This design was run with modified .lib files in place of the original ASAP7 PDK's. Gate delays, capacitances and power were changed (see the excerpt below), so these are not the results of the original ASAP7. The PDK's .lef, .gds and wire RC files are unchanged.

File: config.mk
export PLATFORM = asap7
export DESIGN_NAME = wb_arbiter_2m
export DESIGN_NICKNAME = d
export VERILOG_FILES = /design/src/rtl/wb_arb_pkg.sv /design/src/rtl/wb_arb_watchdog.sv /design/src/rtl/wb_arbiter_2m.sv
export SDC_FILE = /design/constraint.sdc
export NUM_CORES = 1
export LEC_CHECK = 0
export BUFFER_PORTS_ARGS = -buffer_cell BUFx3_ASAP7_75t_R
export CAP_MARGIN = 15
export CORE_MARGIN = 2
export CORE_UTILIZATION = 33
export CORNER = WC
export DETAILED_ROUTE_END_ITERATION = 8
export PLACE_DENSITY = 0.91
export SYNTH_ARGS = -nofsm -noshare
export SYNTH_HDL_FRONTEND = slang
export SYNTH_SLANG_ARGS = --single-unit
export TNS_END_PERCENT = 50
export WC_NLDM_LIB_FILES = /design/modified/asap7sc7p5t_AO_RVT_SS_nldm_211120.lib /design/modified/asap7sc7p5t_INVBUF_RVT_SS_nldm_220122.lib /design/modified/asap7sc7p5t_OA_RVT_SS_nldm_211120.lib /design/modified/asap7sc7p5t_SIMPLE_RVT_SS_nldm_211120.lib /design/modified/asap7sc7p5t_SEQ_RVT_SS_nldm_220123.lib
File: constraint.sdc
# times in ps, capacitances in fF
create_clock -name clk_i -period 610 [get_ports clk_i]
set_input_delay 122 -clock clk_i [delete_from_list [all_inputs] [get_ports clk_i]]
set_output_delay 122 -clock clk_i [all_outputs]
set_load 1 [all_outputs]
File: src/rtl/wb_arb_pkg.sv
// Shared definitions for the two-master Wishbone arbiter.
//   - Bus widths for the 16-bit data / 32-bit address Wishbone bus.
//   - Arbiter state encoding. The grant states double as the one-hot grant
//     vector (StGnt0 = 01, StGnt1 = 10, StIdle = 00).
//   - gnt_of(): decodes a state into the gnt_o grant vector.
package wb_arb_pkg;

  localparam int unsigned WB_DW = 16;
  localparam int unsigned WB_AW = 32;

  typedef enum logic [1:0] {
    StIdle = 2'b00,
    StGnt0 = 2'b01,
    StGnt1 = 2'b10
  } arb_state_e;

  function automatic logic [1:0] gnt_of(input arb_state_e st);
    logic [1:0] gnt;
    gnt = 2'b00;
    case (st)
      StGnt0:  gnt = 2'b01;
      StGnt1:  gnt = 2'b10;
      default: gnt = 2'b00;
    endcase
    return gnt;
  endfunction

endpackage

File: src/rtl/wb_arb_watchdog.sv
// Bus watchdog for wb_arbiter_2m. Counts strobe cycles the slave leaves
// unacknowledged and raises a one-cycle error pulse when the limit is hit.
// Only instantiated when WB_ARB_TIMEOUT_EN is defined.
//
// Ports:
//   clk_i    clock, rising edge
//   rst_n_i  asynchronous reset, active-low
//   clear_i  idle or grant changing: restart the count
//   stb_i    strobe currently presented to the slave
//   ack_i    slave acknowledge
//   err_o    registered timeout pulse, high for exactly one cycle
module wb_arb_watchdog
  import wb_arb_pkg::*;
#(
  parameter int unsigned TIMEOUT_CYCLES = 255,
  parameter int unsigned TMO_W          = 16
) (
  input  logic clk_i,
  input  logic rst_n_i,
  input  logic clear_i,
  input  logic stb_i,
  input  logic ack_i,
  output logic err_o
);

  localparam logic [TMO_W-1:0] CntLast = TMO_W'(TIMEOUT_CYCLES - 1);

  logic [TMO_W-1:0] cnt_q, cnt_d;
  logic             err_q, err_d;
  logic             fire;

  // Count value TIMEOUT_CYCLES-1 with the strobe still unanswered means this
  // is the TIMEOUT_CYCLES-th unacknowledged cycle.
  assign fire = stb_i && !ack_i && (cnt_q == CntLast);

  always_comb begin
    cnt_d = cnt_q;
    err_d = 1'b0;
    if (clear_i) begin
      cnt_d = '0;
    end else if (fire) begin
      cnt_d = '0;
      err_d = 1'b1;
    end else if (stb_i && !ack_i) begin
      cnt_d = cnt_q + 1'b1;
    end else if (ack_i) begin
      cnt_d = '0;
    end
  end

  always_ff @(posedge clk_i or negedge rst_n_i) begin
    if (!rst_n_i) begin
      cnt_q <= '0;
      err_q <= 1'b0;
    end else begin
      cnt_q <= cnt_d;
      err_q <= err_d;
    end
  end

  assign err_o = err_q;

endmodule

File: src/rtl/wb_arbiter_2m.sv
// Two-master, one-slave Wishbone arbiter (16-bit data, 32-bit address).
// Master 0 is the CPU, master 1 a debug/DMA master. Arbitration is
// round-robin on ties and a grant is held for the master's whole CYC, so
// block transfers and read-modify-write sequences are never split.
//
// Optional feature: define WB_ARB_TIMEOUT_EN to add a watchdog that ends a
// hung cycle with a one-cycle ERR to the granted master. Without it the
// m*_err_o outputs are constant 0.
//
// Ports:
//   clk_i, rst_n_i          clock (rising edge), async active-low reset
//   m0_* / m1_*             master-side Wishbone ports (dat/adr/sel/we/cyc/stb
//                           in, dat/ack/err out)
//   s_*                     slave-side Wishbone port
//   gnt_o                   one-hot grant: bit0 master 0, bit1 master 1
module wb_arbiter_2m
  import wb_arb_pkg::*;
#(
  parameter int unsigned TIMEOUT_CYCLES = 255,
  parameter int unsigned TMO_W          = 16
) (
  input  logic             clk_i,
  input  logic             rst_n_i,
  // master 0
  input  logic [WB_DW-1:0] m0_dat_i,
  output logic [WB_DW-1:0] m0_dat_o,
  input  logic [WB_AW-1:0] m0_adr_i,
  input  logic [1:0]       m0_sel_i,
  input  logic             m0_we_i,
  input  logic             m0_cyc_i,
  input  logic             m0_stb_i,
  output logic             m0_ack_o,
  output logic             m0_err_o,
  // master 1
  input  logic [WB_DW-1:0] m1_dat_i,
  output logic [WB_DW-1:0] m1_dat_o,
  input  logic [WB_AW-1:0] m1_adr_i,
  input  logic [1:0]       m1_sel_i,
  input  logic             m1_we_i,
  input  logic             m1_cyc_i,
  input  logic             m1_stb_i,
  output logic             m1_ack_o,
  output logic             m1_err_o,
  // slave
  output logic [WB_DW-1:0] s_dat_o,
  input  logic [WB_DW-1:0] s_dat_i,
  output logic [WB_AW-1:0] s_adr_o,
  output logic [1:0]       s_sel_o,
  output logic             s_we_o,
  output logic             s_cyc_o,
  output logic             s_stb_o,
  input  logic             s_ack_i,
  output logic [1:0]       gnt_o
);

  localparam bit CfgOk = (TIMEOUT_CYCLES >= 1) && (TIMEOUT_CYCLES <= 65535) &&
                         ((64'(TIMEOUT_CYCLES) >> TMO_W) == 64'd0);

  if (!CfgOk) begin : g_cfg_err
    $error("wb_arbiter_2m: TIMEOUT_CYCLES must be 1..65535 and below 2**TMO_W");
  end

  arb_state_e state_q, state_d;
  // Last master to finish a cycle: 0 = master 0, 1 = master 1. Resets to 1
  // so master 0 wins the first tie.
  logic       last_gnt_q, last_gnt_d;
  logic       wd_err;

  // State register
  always_ff @(posedge clk_i or negedge rst_n_i) begin
    if (!rst_n_i) begin
      state_q    <= StIdle;
      last_gnt_q <= 1'b1;
    end else begin
      state_q    <= state_d;
      last_gnt_q <= last_gnt_d;
    end
  end

  // Next-state logic. A master dropping CYC hands straight over to a waiting
  // peer, so there is no idle cycle between back-to-back owners.
  always_comb begin
    state_d    = state_q;
    last_gnt_d = last_gnt_q;
    case (state_q)
      StIdle: begin
        if (m0_cyc_i && m1_cyc_i) begin
          state_d = last_gnt_q ? StGnt0 : StGnt1;
        end else if (m0_cyc_i) begin
          state_d = StGnt0;
        end else if (m1_cyc_i) begin
          state_d = StGnt1;
        end
      end
      StGnt0: begin
        if (!m0_cyc_i) begin
          last_gnt_d = 1'b0;
          state_d    = m1_cyc_i ? StGnt1 : StIdle;
        end
      end
      StGnt1: begin
        if (!m1_cyc_i) begin
          last_gnt_d = 1'b1;
          state_d    = m0_cyc_i ? StGnt0 : StIdle;
        end
      end
      default: state_d = StIdle;
    endcase
  end

  // Output logic: combinational bus mux driven by the registered state, so an
  // asynchronous reset clears every output immediately.
  always_comb begin
    s_dat_o  = '0;
    s_adr_o  = '0;
    s_sel_o  = '0;
    s_we_o   = 1'b0;
    s_cyc_o  = 1'b0;
    s_stb_o  = 1'b0;
    m0_dat_o = '0;
    m0_ack_o = 1'b0;
    m0_err_o = 1'b0;
    m1_dat_o = '0;
    m1_ack_o = 1'b0;
    m1_err_o = 1'b0;
    case (state_q)
      StGnt0: begin
        s_dat_o  = m0_dat_i;
        s_adr_o  = m0_adr_i;
        s_sel_o  = m0_sel_i;
        s_we_o   = m0_we_i;
        s_cyc_o  = m0_cyc_i;
        s_stb_o  = m0_stb_i;
        m0_dat_o = s_dat_i;
        m0_ack_o = s_ack_i;
        m0_err_o = wd_err;
      end
      StGnt1: begin
        s_dat_o  = m1_dat_i;
        s_adr_o  = m1_adr_i;
        s_sel_o  = m1_sel_i;
        s_we_o   = m1_we_i;
        s_cyc_o  = m1_cyc_i;
        s_stb_o  = m1_stb_i;
        m1_dat_o = s_dat_i;
        m1_ack_o = s_ack_i;
        m1_err_o = wd_err;
      end
      default: ;
    endcase
    // The error cycle also terminates the slave-side cycle; the grant itself
    // stays until the master drops CYC.
    if (wd_err) begin
      s_cyc_o = 1'b0;
      s_stb_o = 1'b0;
    end
  end

  assign gnt_o = gnt_of(state_q);

`ifdef WB_ARB_TIMEOUT_EN
  logic wd_clear;

  assign wd_clear = (state_q == StIdle) || (state_d != state_q);

  wb_arb_watchdog #(
    .TIMEOUT_CYCLES(TIMEOUT_CYCLES),
    .TMO_W         (TMO_W)
  ) u_watchdog (
    .clk_i  (clk_i),
    .rst_n_i(rst_n_i),
    .clear_i(wd_clear),
    .stb_i  (s_stb_o),
    .ack_i  (s_ack_i),
    .err_o  (wd_err)
  );
`else
  assign wd_err = 1'b0;
`endif

endmodule

File: asap7_excerpts/config.mk
# From asap7/config.mk (excerpt)
# A value set with ?= is a default, which the design's own settings replace.
export DONT_USE_CELLS          = *x1p*_ASAP7* *xp*_ASAP7*
export DONT_USE_CELLS          += SDF* ICG*
export MIN_ROUTING_LAYER       ?= M2
export MIN_CLK_ROUTING_LAYER   ?= M4
export MAX_ROUTING_LAYER       ?= M7
File: asap7_excerpts/tech.lef
# From asap7/lef/asap7_tech_1x_201209.lef (excerpt)
LAYER M1
  TYPE ROUTING ;
  DIRECTION VERTICAL ;
  PITCH 0.036 ;
  WIDTH 0.018 ;
END M1
LAYER M2
  TYPE ROUTING ;
  DIRECTION HORIZONTAL ;
  WIDTH 0.018 ;
  PITCH 0.045 0.036 ;
END M2
LAYER M3
  TYPE ROUTING ;
  DIRECTION VERTICAL ;
  PITCH 0.036 ;
  WIDTH 0.018 ;
END M3
LAYER M4
  TYPE ROUTING ;
  DIRECTION HORIZONTAL ;
  PITCH 0.048 ;
  WIDTH 0.024 ;
END M4
LAYER M5
  TYPE ROUTING ;
  DIRECTION VERTICAL ;
  PITCH 0.048 ;
  WIDTH 0.024 ;
END M5
LAYER M6
  TYPE ROUTING ;
  DIRECTION HORIZONTAL ;
  PITCH 0.064 ;
  WIDTH 0.032 ;
END M6
LAYER M7
  TYPE ROUTING ;
  DIRECTION VERTICAL ;
  PITCH 0.064 ;
  WIDTH 0.032 ;
  TYPE ROUTING ;
  DIRECTION VERTICAL ;
END M7
# From asap7/lef/asap7sc7p5t_28_R_1x_220121a.lef (excerpt)
SITE asap7sc7p5t
  CLASS CORE ;
  SIZE 0.054 BY 0.270 ;
END asap7sc7p5t
File: asap7_excerpts/setRC.tcl
# From asap7/setRC.tcl (excerpt)
# Resistance in kohm and capacitance in fF, per um of wire. Final timing uses extracted values instead.
set_layer_rc -layer M2 -resistance 4.62311E-02 -capacitance 1.84542E-01
set_layer_rc -layer M3 -resistance 3.63251E-02 -capacitance 1.53955E-01
set_layer_rc -layer M4 -resistance 2.03083E-02 -capacitance 1.89434E-01
set_layer_rc -layer M5 -resistance 1.93005E-02 -capacitance 1.71593E-01
set_layer_rc -layer M6 -resistance 1.18619E-02 -capacitance 1.76146E-01
set_layer_rc -layer M7 -resistance 1.25311E-02 -capacitance 1.47030E-01
set_wire_rc -signal -resistance 3.23151E-02 -capacitance 1.73323E-01
set_wire_rc -clock -resistance 5.13971E-02 -capacitance 1.44549E-01
File: asap7_excerpts/modified/cells.lib
/* modified .lib (not the original values) */
/* Excerpt of the modified library that the flow read. Cells: for some kinds of gate, the type with
   the most total area after synthesis of run 1. It also covers part of the worst setup path after
   synthesis of run 1. Some of that path's arcs have their delay table, with only the index points
   near the path's slews and loads. Further tables are examples, with their first few index points
   only. All files have the units and conditions of the first. Other cells, attributes and tables
   are omitted. */
/* /design/modified/asap7sc7p5t_AO_RVT_SS_nldm_211120.lib (modified) */
library (asap7sc7p5t_AO_RVT_SS_nldm_211120) {
  delay_model : table_lookup;
  capacitive_load_unit (1,ff);
  leakage_power_unit : "1pW";
  time_unit : "1ps";
  voltage_unit : "1V";
  input_threshold_pct_fall : 50;
  input_threshold_pct_rise : 50;
  nom_voltage : 0.63;
  output_threshold_pct_fall : 50;
  output_threshold_pct_rise : 50;
  slew_lower_threshold_pct_fall : 10;
  slew_lower_threshold_pct_rise : 10;
  slew_upper_threshold_pct_fall : 90;
  slew_upper_threshold_pct_rise : 90;
  lu_table_template (delay_template_7x7_x1) {
    variable_1 : input_net_transition;
    variable_2 : total_output_net_capacitance;
  }
  power_lut_template (power_template_7x7_x1) {
    variable_1 : input_transition_time;
    variable_2 : total_output_net_capacitance;
  }
  cell (AO22x2_ASAP7_75t_R) {
    area : 0.1458;
    leakage_power () {
      value : 2292.22;
    }
    pin (Y) {
      direction : output;
      function : "(A1 * A2) + (B1 * B2)";
      max_capacitance : 92.16;
      timing () {
        related_pin : "A1";
        timing_sense : positive_unate;
        timing_type : combinational;
        cell_rise (delay_template_7x7_x1) {
          index_1 ("5, 10, 20");
          index_2 ("1.44, 2.88");
          values ( \
            "15.9011, 18.8981", \
            "16.5766, 19.5728", \
            "17.8983, 20.891" \
          );
        }
      }
      internal_power () {
        related_pin : "B2";
        when : "(!A1 * !A2 * B1)";
        rise_power (power_template_7x7_x1) {
          index_1 ("5, 10, 20");
          index_2 ("1.44, 2.88");
          values ( \
            "0.0920991, 0.0961605", \
            "0.090766, 0.0944755", \
            "0.0882634, 0.0916334" \
          );
        }
      }
    }
    pin (A1) {
      direction : input;
      capacitance : 0.404917;
    }
    pin (A2) {
      direction : input;
      capacitance : 0.444438;
    }
    pin (B1) {
      direction : input;
      capacitance : 0.433713;
    }
    pin (B2) {
      direction : input;
      capacitance : 0.467419;
    }
  }
}
/* /design/modified/asap7sc7p5t_INVBUF_RVT_SS_nldm_220122.lib (modified) */
library (asap7sc7p5t_INVBUF_RVT_SS_nldm_211120) {
  lu_table_template (delay_template_7x7_x1) {
    variable_1 : input_net_transition;
    variable_2 : total_output_net_capacitance;
  }
  cell (BUFx2_ASAP7_75t_R) {
    area : 0.0729;
    leakage_power () {
      value : 1225.84;
    }
    pin (Y) {
      direction : output;
      function : "A";
      max_capacitance : 92.16;
    }
    pin (A) {
      direction : input;
      capacitance : 0.47611;
    }
  }
  cell (BUFx3_ASAP7_75t_R) {
    area : 0.08748;
    pin (Y) {
      direction : output;
      function : "A";
      max_capacitance : 92.16;
      timing () {
        related_pin : "A";
        timing_sense : positive_unate;
        timing_type : combinational;
        cell_rise (delay_template_7x7_x1) {
          index_1 ("5, 10, 20, 40");
          index_2 ("2.88, 5.76, 11.52");
          values ( \
            "13.2014, 16.6808, 23.2573", \
            "14.1147, 17.6009, 24.1804", \
            "16.0561, 19.5374, 26.1147", \
            "19.5653, 23.031, 29.6035" \
          );
        }
      }
    }
    pin (A) {
      direction : input;
      capacitance : 0.552445;
    }
  }
  cell (BUFx6f_ASAP7_75t_R) {
    area : 0.1458;
    pin (Y) {
      direction : output;
      function : "A";
      max_capacitance : 184.32;
      timing () {
        related_pin : "A";
        timing_sense : positive_unate;
        timing_type : combinational;
        cell_rise (delay_template_7x7_x1) {
          index_1 ("10, 20");
          index_2 ("5.76, 11.52");
          values ( \
            "13.6696, 17.1351", \
            "15.5202, 18.9853" \
          );
        }
      }
    }
    pin (A) {
      direction : input;
      capacitance : 1.05209;
    }
  }
  cell (INVx2_ASAP7_75t_R) {
    area : 0.05832;
    leakage_power () {
      value : 650.583;
    }
    pin (Y) {
      direction : output;
      function : "!A";
      max_capacitance : 92.16;
      timing () {
        related_pin : "A";
        timing_sense : negative_unate;
        timing_type : combinational;
        cell_rise (delay_template_7x7_x1) {
          index_1 ("40, 80, 160");
          index_2 ("1.44, 2.88");
          values ( \
            "12.2264, 16.6675", \
            "16.1519, 22.3045", \
            "21.1423, 29.5162" \
          );
        }
      }
    }
    pin (A) {
      direction : input;
      capacitance : 0.931862;
    }
  }
}
/* /design/modified/asap7sc7p5t_OA_RVT_SS_nldm_211120.lib (modified) */
library (asap7sc7p5t_OA_RVT_SS_nldm_211120) {
  lu_table_template (delay_template_7x7_x1) {
    variable_1 : input_net_transition;
    variable_2 : total_output_net_capacitance;
  }
  cell (OA21x2_ASAP7_75t_R) {
    area : 0.10206;
    leakage_power () {
      value : 1148.01;
    }
    pin (Y) {
      direction : output;
      function : "(A1 * B) + (A2 * B)";
      max_capacitance : 92.16;
      timing () {
        related_pin : "A1";
        timing_sense : positive_unate;
        timing_type : combinational;
        cell_rise (delay_template_7x7_x1) {
          index_1 ("5, 10");
          index_2 ("1.44, 2.88, 5.76");
          values ( \
            "19.3263, 23.0397, 29.521", \
            "20.3062, 24.0247, 30.5082" \
          );
        }
      }
    }
    pin (A1) {
      direction : input;
      capacitance : 0.548915;
    }
    pin (A2) {
      direction : input;
      capacitance : 0.580929;
    }
    pin (B) {
      direction : input;
      capacitance : 0.568821;
    }
  }
}
/* /design/modified/asap7sc7p5t_SIMPLE_RVT_SS_nldm_211120.lib (modified) */
library (asap7sc7p5t_SIMPLE_RVT_SS_nldm_211120) {
  lu_table_template (delay_template_7x7_x1) {
    variable_1 : input_net_transition;
    variable_2 : total_output_net_capacitance;
  }
  power_lut_template (power_template_7x7_x1) {
    variable_1 : input_transition_time;
    variable_2 : total_output_net_capacitance;
  }
  cell (AND3x4_ASAP7_75t_R) {
    area : 0.20412;
    leakage_power () {
      value : 4049.82;
    }
    pin (Y) {
      direction : output;
      function : "(A * B * C)";
      max_capacitance : 184.32;
      timing () {
        related_pin : "B";
        timing_sense : positive_unate;
        timing_type : combinational;
        cell_rise (delay_template_7x7_x1) {
          index_1 ("5, 10, 20, 40");
          index_2 ("2.88, 5.76");
          values ( \
            "35.3511, 41.3269", \
            "36.8623, 42.8235", \
            "39.4, 45.3698", \
            "44.0893, 50.036" \
          );
        }
      }
      internal_power () {
        related_pin : "C";
        rise_power (power_template_7x7_x1) {
          index_1 ("5, 10");
          index_2 ("2.88, 5.76, 11.52");
          values ( \
            "0.264682, 0.272297, 0.282477", \
            "0.26337, 0.271109, 0.281214" \
          );
        }
      }
    }
    pin (A) {
      direction : input;
      capacitance : 0.920354;
    }
    pin (B) {
      direction : input;
      capacitance : 0.878764;
    }
    pin (C) {
      direction : input;
      capacitance : 0.910306;
    }
  }
  cell (OR2x2_ASAP7_75t_R) {
    area : 0.08748;
    leakage_power () {
      value : 956.179;
    }
    pin (Y) {
      direction : output;
      function : "(A) + (B)";
      max_capacitance : 92.16;
      timing () {
        related_pin : "A";
        timing_sense : positive_unate;
        timing_type : combinational;
        cell_rise (delay_template_7x7_x1) {
          index_1 ("5, 10");
          index_2 ("1.44, 2.88, 5.76");
          values ( \
            "15.3727, 18.4997, 24.1592", \
            "16.4824, 19.6064, 25.2838" \
          );
        }
      }
    }
    pin (A) {
      direction : input;
      capacitance : 0.406809;
    }
    pin (B) {
      direction : input;
      capacitance : 0.418666;
    }
  }
  cell (TIEHIx1_ASAP7_75t_R) {
    area : 0.04374;
    leakage_power () {
      value : 0.86896;
    }
    pin (H) {
      direction : output;
      function : "1";
    }
  }
}
/* /design/modified/asap7sc7p5t_SEQ_RVT_SS_nldm_220123.lib (modified) */
library (asap7sc7p5t_SEQ_RVT_SS_nldm_220123) {
  lu_table_template (delay_template_7x7) {
    variable_1 : input_net_transition;
    variable_2 : total_output_net_capacitance;
  }
  power_lut_template (passive_power_template_7x1) {
    variable_1 : input_transition_time;
  }
  cell (DFFASRHQNx1_ASAP7_75t_R) {
    area : 0.37908;
    leakage_power () {
      value : 2562.81;
    }
    pin (QN) {
      direction : output;
      function : "IQN";
      max_capacitance : 46.08;
      timing () {
        related_pin : "CLK";
        timing_sense : non_unate;
        timing_type : rising_edge;
        cell_fall (delay_template_7x7) {
          index_1 ("5, 10");
          index_2 ("0.72, 1.44, 2.88");
          values ( \
            "66.6866, 74.4497, 86.232", \
            "68.2072, 75.9878, 87.7725" \
          );
        }
      }
    }
    pin (CLK) {
      direction : input;
      capacitance : 0.451341;
      internal_power () {
        when : "(!D * !RESETN * !SETN * !QN)";
        rise_power (passive_power_template_7x1) {
          index_1 ("5, 10, 20");
          values ( \
            "0.191041, 0.189626, 0.187385" \
          );
        }
      }
    }
    pin (D) {
      direction : input;
      capacitance : 0.548923;
    }
    pin (RESETN) {
      direction : input;
      capacitance : 0.732186;
    }
    pin (SETN) {
      direction : input;
      capacitance : 1.06747;
    }
    ff (IQN,IQNN) {
      clear : "!SETN";
      clocked_on : "CLK";
      next_state : "!D";
      preset : "!RESETN";
    }
  }
}
The following results are with the modified .lib, not the original.
======== Word level (Yosys, flattened, before mapping) ========
Cells that the tools add are included.
word-level totals
  register bits after elaboration ......... 3
  bits of input ports ..................... 125
  output and inout port bits .............. 91
  word-level logic and storage cells ...... 35
cells by class
  equality and inequality tests ........... 5
  muxes and demuxes ....................... 23
  reduce and logical (&&, ||, !) cells .... 5
operators by type and width
  kind                number
  $pmux 32 s2         1
  $mux 16             2
  $pmux 16 s2         1
  $mux 2              7
  $pmux 1 s2          4
  $pmux 2 s2          2
  $pmux 2 s3          1
  $reduce_and 3->1    2
  $mux 1              5
  $ne 2x2->1 const B  2
  $ne 4x4->1 const B  1
  $eq 2x1->1 const B  1
  $eq 2x2->1 const B  1
  $logic_not 2->1     1
  $reduce_bool 2->1   1
  $logic_and 1x1->1   1

======== Depth between registers and ports, before layout ========
Gate-level depths: netlist of run 1.
  depth after elaboration ................. 4
  mapped depth ............................ 5
  gate-level depth less buffers ........... 3

======== Least setup slack after synthesis of run 1 ========
Ideal clock, no wire load.
  path kind ............................... reg-to-output
  start point ............................. register state_q[1]
  end point ............................... output port m1_dat_o[10]
  arrival ................................. 166.1 ps
  data required time ...................... 488.0 ps
  setup slack ............................. 321.9 ps
  stages on the path, launching flop included .. 5
  path buffers ............................ 2
  cells stage by stage .................... DFFASRHQNx1 > INVx2 > BUFx3 > BUFx6f > AND3x4
on the way
  cells in the longest elaborated chain, start to end .. 2
ends and longest elaborated chain
  what                    line                  RTL
  from (decl)             wb_arbiter_2m.sv:63   arb_state_e state_q, state_d;
  from (signal assigned)  wb_arbiter_2m.sv:72   state_q <= StIdle;
  from (signal assigned)  wb_arbiter_2m.sv:75   state_q <= state_d;
  $eq 2x2->1              wb_arbiter_2m.sv:126  case (state_q)
  $mux 16                 wb_arbiter_2m.sv:126
  to (decl)               wb_arbiter_2m.sv:36   output logic [WB_DW-1:0] m1_dat_o,
Every way passes these cells.

======== Worst setup path after layout of run 1 ========
  start point ............................. register state_q[1]
  end point ............................... output port s_sel_o[1]
on the way
  cells in the longest elaborated chain, start to end .. 2
  elaborated cells on any way between the ends .. 3
  those cells by class .................... eq/ne: 2; mux: 1
ends and longest elaborated chain
  what                                             line                  RTL
  $eq 2x2->1 / $eq 2x1->1 (equally long branches)  wb_arbiter_2m.sv:126
  $pmux 2 s2 *                                     wb_arbiter_2m.sv:126
  to (decl)                                        wb_arbiter_2m.sv:48   output logic [1:0] s_sel_o,
Every way passes the cells marked *; elsewhere a longest branch is shown, timed or not.

======== The excerpt's cells in the synthesized netlist of run 1 ========
instances and area
  cell                          number  area of all instances (um2)
  AO22x2                        49      7.144
  AND3x4                        17      3.470
  DFFASRHQNx1                   3       1.137
  BUFx2                         13      0.948
  BUFx3                         6       0.525
  OA21x2                        3       0.306
  BUFx6f                        2       0.292
  INVx2                         2       0.117
  OR2x2                         1       0.087
  TIEHIx1                       1       0.044
  types not in the excerpt (8)  30      2.887
  total                         127     16.957

======== Worst setup path after synthesis of run 1, arc by arc ========
Ideal clock, no wire load.
start of the path
  path kind ............................... reg-to-output
  clock arrival at the launching flip-flop .. 0.0 ps
arcs
  cell         timing arc  edges       input transition (ps)  fanout  load (fF)  arc delay (ps)
  DFFASRHQNx1  CLK->QN     rise->fall  0.0                    4       2.79       83.9
  INVx2        A->Y        fall->rise  49.1                   2       1.46       13.2
  BUFx3        A->Y        rise->rise  15.5                   10      5.68       18.6
  BUFx6f       A->Y        rise->rise  17.2                   10      8.36       16.6
  AND3x4       B->Y        rise->rise  13.5                   1       1.00       33.9
at the end point
  arrival ................................. 166.1 ps
  data required time ...................... 488.0 ps
  setup slack ............................. 321.9 ps

The following results are with the modified .lib, not the original.
==> out/results.tsv, run 1 <==
metric	value	unit
DP Area	35.59	um^2
setup ws final	189.7	ps
chip height	11.17	um
vias in the first global route	2295	
IO buf count	213	
first-pass GRT wire length	1454	um
Yosys top cell by area	AO22x2	
Top delay family on crit path	buffers and inverters	
GRT M4 Usage	9.220	%
maxcap violations	0	
CTS Hold Buffers Added	0	
Arrival @ worst endpoint	298	ps
Num CTS Buffers	3	
leak pwr	423.0	nW
RSZ-0062 raised after global routing	false	
slowest CP cell	AND2x4	
CTS Buffer Depth	2	
Max VDD drop	1191	uV
via/cell ratio	6.265	
root buffer cell	BUFx2	
CP most frequent cell	BUFx3	
library cells used by synthesis	18	
Critical Path Source	state_q[1]	
Mapped Area	16.96	um^2
Slew Viols, Final	0	
Final min period	420.3	ps
commonest cells in the netlist	AO22x2 (49), AND3x1 (17), AND3x4 (17)	
pre-CTS WS	218.6	ps
M2 GRT Util	16.00	%
Setup crit end kind	output pin	
largest net degree at the start of global routing	55	
ys flop type	DFFASRHQNx1	
Post-Syn Instances	127	
Congestion Overflow GR	0	
CTS sink cnt	3	
top cell type's share of synthesized area	42.13	%
DRC violation total after the first TritonRoute iteration	97	
post-CTS resize count	0	
Fin Clk Skew	1.186	ps
synthesized area per cell	0.1335	um^2
post-CTS setup buffer count	0	
I/O pin count	216	
Tightest Hold Check Type	input pin to async pin	
Area Growth Syn to Fin	111.6	%
startpoint types	flip-flop	
Worst R2R Start	state_q[1]	
global routing's busiest layer	M3	
Post-Layout Inst Area	35.88	um^2
Total Wirelength	1041	um
CP required	488	ps
Fin. Hold Viols	0	
H-tree depth	1	
Worst-path clk slew	8	ps
R2R cell count	4	
Cell Pwr Density	3500	nW/um^2
CP Class	flip-flop to output pin	
Seq/Total Area, Yosys	6.707	%
Via Count	2368	
Crit Reg-Reg Endpoint	state_q[1]	
wire per inst	2.754	um
worst skew pair latency	24	ps
reg2reg setup slack	392	ps
Global Route M3 Usage	16.27	%
RePlAce Congestion	0.5730	
Die ar.	124.7	um^2
share of cells above drive strength 1	89.63	%
Crit path buffers/inverters	3	
Slew HR	61.66	%
layout net count	454	
worst hold slack	74.30	ps
Synth warnings	1	
Worst path max stage delay	76	ps
Cell Rows	25	
worst slew pin tran	122.7	ps
GRT Overall Usage	9.533	%
TritonCTS clock tree	done	
asr flop ratio synth	100.0	%
final setup fails	0	
setup TNS	0	ps
crit-path cells	BUFx3 -> INVx2 -> AND2x4 -> AO22x1 -> BUFx3	
status	finished clean	
Seq cells post-synth	3	
ant diodes	0	
Die Wd	11.17	um
Max FO, Critical Path	54	
top-count cell post-synth	AO22x2	
Core Box Area	47.75	um^2
f_max	2379	MHz
drt drc	0	
Initial Util	35.51	%
DP HPWL	934.8	um
first-pass detailed-route iteration total	3	
top post-synthesis cells by area	AO22x2 (42%), AND3x4 (20%), AND3x1 (8.8%), DFFASRHQNx1 (6.7%), BUFx2 (5.6%)	
Final ANT Viol Nets	0	
final period utilization	68.90	%
worst register-to-register path: stages (launching register included):
cell	delay, ps
DFFASRHQNx1	66
BUFx3	29
INVx2	48
OA21x2	32
OA21x2	18
metrics by stage:
stage,util [%],power [mW],std cells
finish,75.15,0.1256,378
global route,75.15,0.1317,378
CTS,75.15,0.1272,378
detailed placement,74.53,0.1195,374
global placement,74.53,0.1185,374
floorplan,-,0.06548,130
cells by family after synthesis:
logic type / synth area share, %
compound gates: 49.44
flops: 6.707
simple gates: 31.99
buf+inv: 11.35
other cells: 0.5159
power by group:
| part | switching, mW | total (mW) | leakage [nW] | internal, mW |
|---|---|---|---|---|
| clock | 0.00223 | 0.00758 | 2.45 | 0.00535 |
| sequential | 0.000955 | 0.00648 | 4.38 | 0.00552 |
| combinational | 0.0439 | 0.112 | 416 | 0.0672 |
| total | 0.0471 | 0.126 | 423 | 0.0780 |
metal layers:
metal	share of wire, %	wire length (um)	vias to the layer above
M1	-	-	898
M2	28	296	1103
M3	37	383	256
M4	21	218	111
M5	14	142	0
M6	0	0	0
M7	0	0	-
how the worst max path moves through the flow:
stage | endpoint | cells after the start | slack [ps]
floorplan | m1_dat_o[10] | 4 | 322
global placement | s_dat_o[0] | 5 | 222
detailed placement | s_sel_o[1] | 5 | 219
CTS | s_sel_o[1] | 5 | 192
global route | s_sel_o[1] | 5 | 178
finish | s_sel_o[1] | 5 | 190
sequential cells by signal, indices dropped and copies added, names as in the netlist:
| signal | cells |
|---|---|
| last_gnt_q | 1 |
| state_q | 2 |
placed cells by master, fill, tap and decap left out, drive strengths merged:
| cell type | count |
|---|---|
| BUF | 219 |
| AND2 | 3 |
| TIELO | 2 |
| AND3 | 34 |
| DFFASRHQN | 3 |
| AOI21 | 2 |
| TIEHI | 3 |
| OR2 | 1 |
| INV | 3 |
| OA21 | 3 |
| AO21 | 2 |
| AO22 | 53 |
final cells by class:
type                            instances  area [um^2]
Tie cell                                5       0.2187
Sequential cell                         3        1.137
Inverter                                3       0.1604
Timing Repair Buffer                  215        18.81
Fill cell                             273        11.87
Tap cell                               50        1.458
Multi-Input combinational cell         98        13.81
Clock buffer                            4       0.2916
Power figures use the tool's default switching activity.
==> run 2: changes to the inputs <==
- ABC_AREA: not set -> 1
- CORE_UTILIZATION: 33 -> 35
- PLACE_DENSITY: 0.91 -> 0.86
- clock period: 610 -> 400 ps (I/O delays scaled with it)
The following results are with the modified .lib, not the original.
==> out/results.tsv, run 2 <==
metric	value	unit	change
library cells used by synthesis	21		was 18
Die Wd	11.91	um	was 11.17 um
CP required	320	ps	was 488 ps
worst hold slack	32.69	ps	was 74.30 ps
dpl cells	452		was 374
Fin Clk Skew	0.7661	ps	was 1.186 ps
TritonCTS clock tree	done		unchanged
Comb pwr share	93.1	%	was 88.8%
ys flop type	DFFASRHQNx1		unchanged
GRT Overall Usage	8.451	%	was 9.533%
Num CTS Buffers	3		unchanged
via/cell ratio	5.849		was 6.265
Sequential Power Share	3.8	%	was 5.2%
CTS sink cnt	3		unchanged
startpoint types	flip-flop		unchanged
Tightest Hold Check Type	input pin to async pin		unchanged
Non-Filler Instances	456		was 378
Slew HR	58.22	%	was 61.66%
Worst-path clk slew	8	ps	about the same
maxcap violations	0		unchanged
Arrival @ worst endpoint	244	ps	was 298 ps
top cell type's share of synthesized area	34.60	%	was 42.13%
DRC violation total after the first TritonRoute iteration	78		was 97
max reg flops	2		unchanged
Post-Layout Inst Area	40.23	um^2	was 35.88 um^2
top-count cell post-synth	AOI22x1		was AO22x2
post-CTS setup buffer count	0		unchanged
Max FO, Critical Path	53		was 54
CTS Buffer Depth	2		unchanged
worst skew pair latency	24	ps	about the same
Max VDD drop	4409	uV	was 1191 uV
wire per inst	2.336	um	was 2.754 um
Via Count	2667		was 2368
Synth warnings	1		unchanged
ant diodes	0		unchanged
first-pass GRT wire length	1480	um	was 1454 um
Slew Viols, Final	0		unchanged
asr flop ratio synth	100.0	%	unchanged
H-tree depth	1		unchanged
largest net degree at the start of global routing	54		was 55
Int Pwr	0.1973	mW	was 0.07802 mW
biggest regs	state_q: 2 flops, last_gnt_q: 1 flops		unchanged
Core Box Area	59.19	um^2	was 47.75 um^2
layout net count	526		was 454
Global Route M3 Usage	14.59	%	was 16.27%
RePlAce Congestion	0.5825		was 0.5730
commonest cells after routing, fill and taps aside	BUFx3 (217), AOI22x1 (52), INVx2 (49)		was BUFx3 (215), AO22x2 (49), AND3x4 (17), AND3x1 (17)
Seq/Total Area, Yosys	5.190	%	was 6.707%
Clk pwr share	3.1	%	was 6.0%
chip height	11.91	um	was 11.17 um
setup TNS	0	ps	unchanged
Cell Pwr Density	9251	nW/um^2	was 3500 nW/um^2
DP Area	39.93	um^2	was 35.59 um^2
Fin. Hold Viols	0		unchanged
Congestion Overflow GR	0		unchanged
switching power	0.1744	mW	was 0.04712 mW
I/O pin count	216		unchanged
RSZ-0062 raised after global routing	false		unchanged
Final min period	324.1	ps	
CTS Hold Buffers Added	0		unchanged
IO buf count	213		unchanged
Post-Syn Instances	195		was 127
commonest cells in the netlist	AOI22x1 (52), INVx2 (49), AND2x2 (17)		was AO22x2 (49), AND3x1 (17), AND3x4 (17)
top post-synthesis cells by area	AOI22x1 (35%), INVx2 (13%), AND3x4 (9.3%), BUFx12f (8.4%), AND2x2 (6.8%)		was AO22x2 (42%), AND3x4 (20%), AND3x1 (8.8%), DFFASRHQNx1 (6.7%), BUFx2 (5.6%)
Total Wirelength	1065	um	was 1041 um
f_max	3085	MHz	
slowest CP cell	DFFASRHQNx1		was AND2x4
FILL cells	351		was 273
Final ANT Viol Nets	0		unchanged
Area Growth Syn to Fin	83.56	%	was 111.6%
status	finished clean		unchanged
Initial Util	37.02	%	was 35.51%
most common cell after layout, fill and taps aside	BUFx3		unchanged
M2 GRT Util	14.67	%	was 16.00%
global routing's busiest layer	M2		was M3
DP HPWL	969.6	um	was 934.8 um
final period utilization	81.03	%	
Yosys top cell by area	AOI22x1		was AO22x2
vias in the first global route	2594		was 2295
Setup crit end kind	output pin		unchanged
share of cells above drive strength 1	75.75	%	was 89.63%
crit-path cells	NAND2x2 -> INVx6 -> AOI22x1 -> INVx2 -> BUFx3		was BUFx3 -> INVx2 -> AND2x4 -> AO22x1 -> BUFx3
CP Class	flip-flop to output pin		unchanged
first-pass detailed-route iteration total	4		was 3
Mapped Area	21.91	um^2	was 16.96 um^2
Biggest register	state_q		unchanged
Seq cells post-synth	3		unchanged
final setup fails	0		unchanged
Cell Rows	28		was 25
worst slew pin tran	133.7	ps	was 122.7 ps
switching fraction of total power	46.87	%	was 37.53%
drt drc	0		unchanged
reg2reg setup slack	183	ps	was 392 ps
post-CTS resize count	0		unchanged
Die ar.	141.9	um^2	was 124.7 um^2
GRT M4 Usage	5.602	%	was 9.220%
Worst path max stage delay	98	ps	was 76 ps
utilization after layout	67.96	%	was 75.15%
root buffer cell	BUFx2		unchanged
synthesized area per cell	0.1124	um^2	was 0.1335 um^2
leak pwr	430.3	nW	was 423.0 nW
run 2: cell count changes after synthesis, moves of 10 or more:
cell and delta:
AND3x1 -10, AO22x2 -49, AND2x2 +16, INVx1 +11, INVx2 +47, AOI22x1 +52
run 2: cell families after synthesis:
| logic type | synth area share, % |
|---|---|
| simple gates | 27.54 |
| compound gates | 37.26 |
| flops | 5.190 |
| other cells | 0.3992 |
| buf+inv | 29.61 |
run 2: layout make-up:
class                   instances  area [um^2]  area share (%)
clock buffers                   4       0.2916          0.7249
inverters                      63        3.616           8.989
multi-input cells             107        14.20           35.30
repair buffers                218        19.13           47.55
flip-flops and latches          3        1.137           2.827
tie cells                       5       0.2187          0.5437
well taps                      56        1.633           4.059
run 2: power groups by stage:
stage / Clock (mW) / Sequential (mW) / Combinational, mW
2_1_floorplan: 0 / 0.0145 / 0.230
3_3_place_gp: 0 / 0.0140 / 0.347
3_5_place_dp: 0 / 0.0142 / 0.351
4_1_cts: 0.0117 / 0.0141 / 0.352
5_1_grt: 0.0124 / 0.0142 / 0.366
6_report: 0.0116 / 0.0141 / 0.346
run 2: metrics by stage:
| step | setup WS (ps) | power [mW] |
|---|---|---|
| final | 75.88 | 0.3721 |
| after global routing | 69.32 | 0.3929 |
| after CTS | 83.38 | 0.3776 |
| after detailed placement | 110.7 | 0.3651 |
| after global placement | 113.5 | 0.3613 |
| after floorplan | 141.0 | 0.2449 |
run 2: critical path, delay by kind of cell, from the launching register on:
family	cells	cell delay, ps
compound gates	1	22
buf+inv	3	38
flops	1	98
simple gates	1	27
run 2: path summary, 6_finish.rpt:
check	start	end	depth (start not counted)
max reg2reg	state_q[1]	last_gnt_q	4
min in group clk_i	last_gnt_q	last_gnt_q	3
min	rst_n_i	last_gnt_q	1
max in group asynchronous	rst_n_i	last_gnt_q	1
min reg2reg	last_gnt_q	last_gnt_q	3
max	state_q[1]	s_dat_o[11]	5
run 2: routing by layer:
metal,wire (um),share of wire (%)
M7,0,0
M6,0,0
M5,182,17
M4,179,17
M3,408,38
M2,296,28
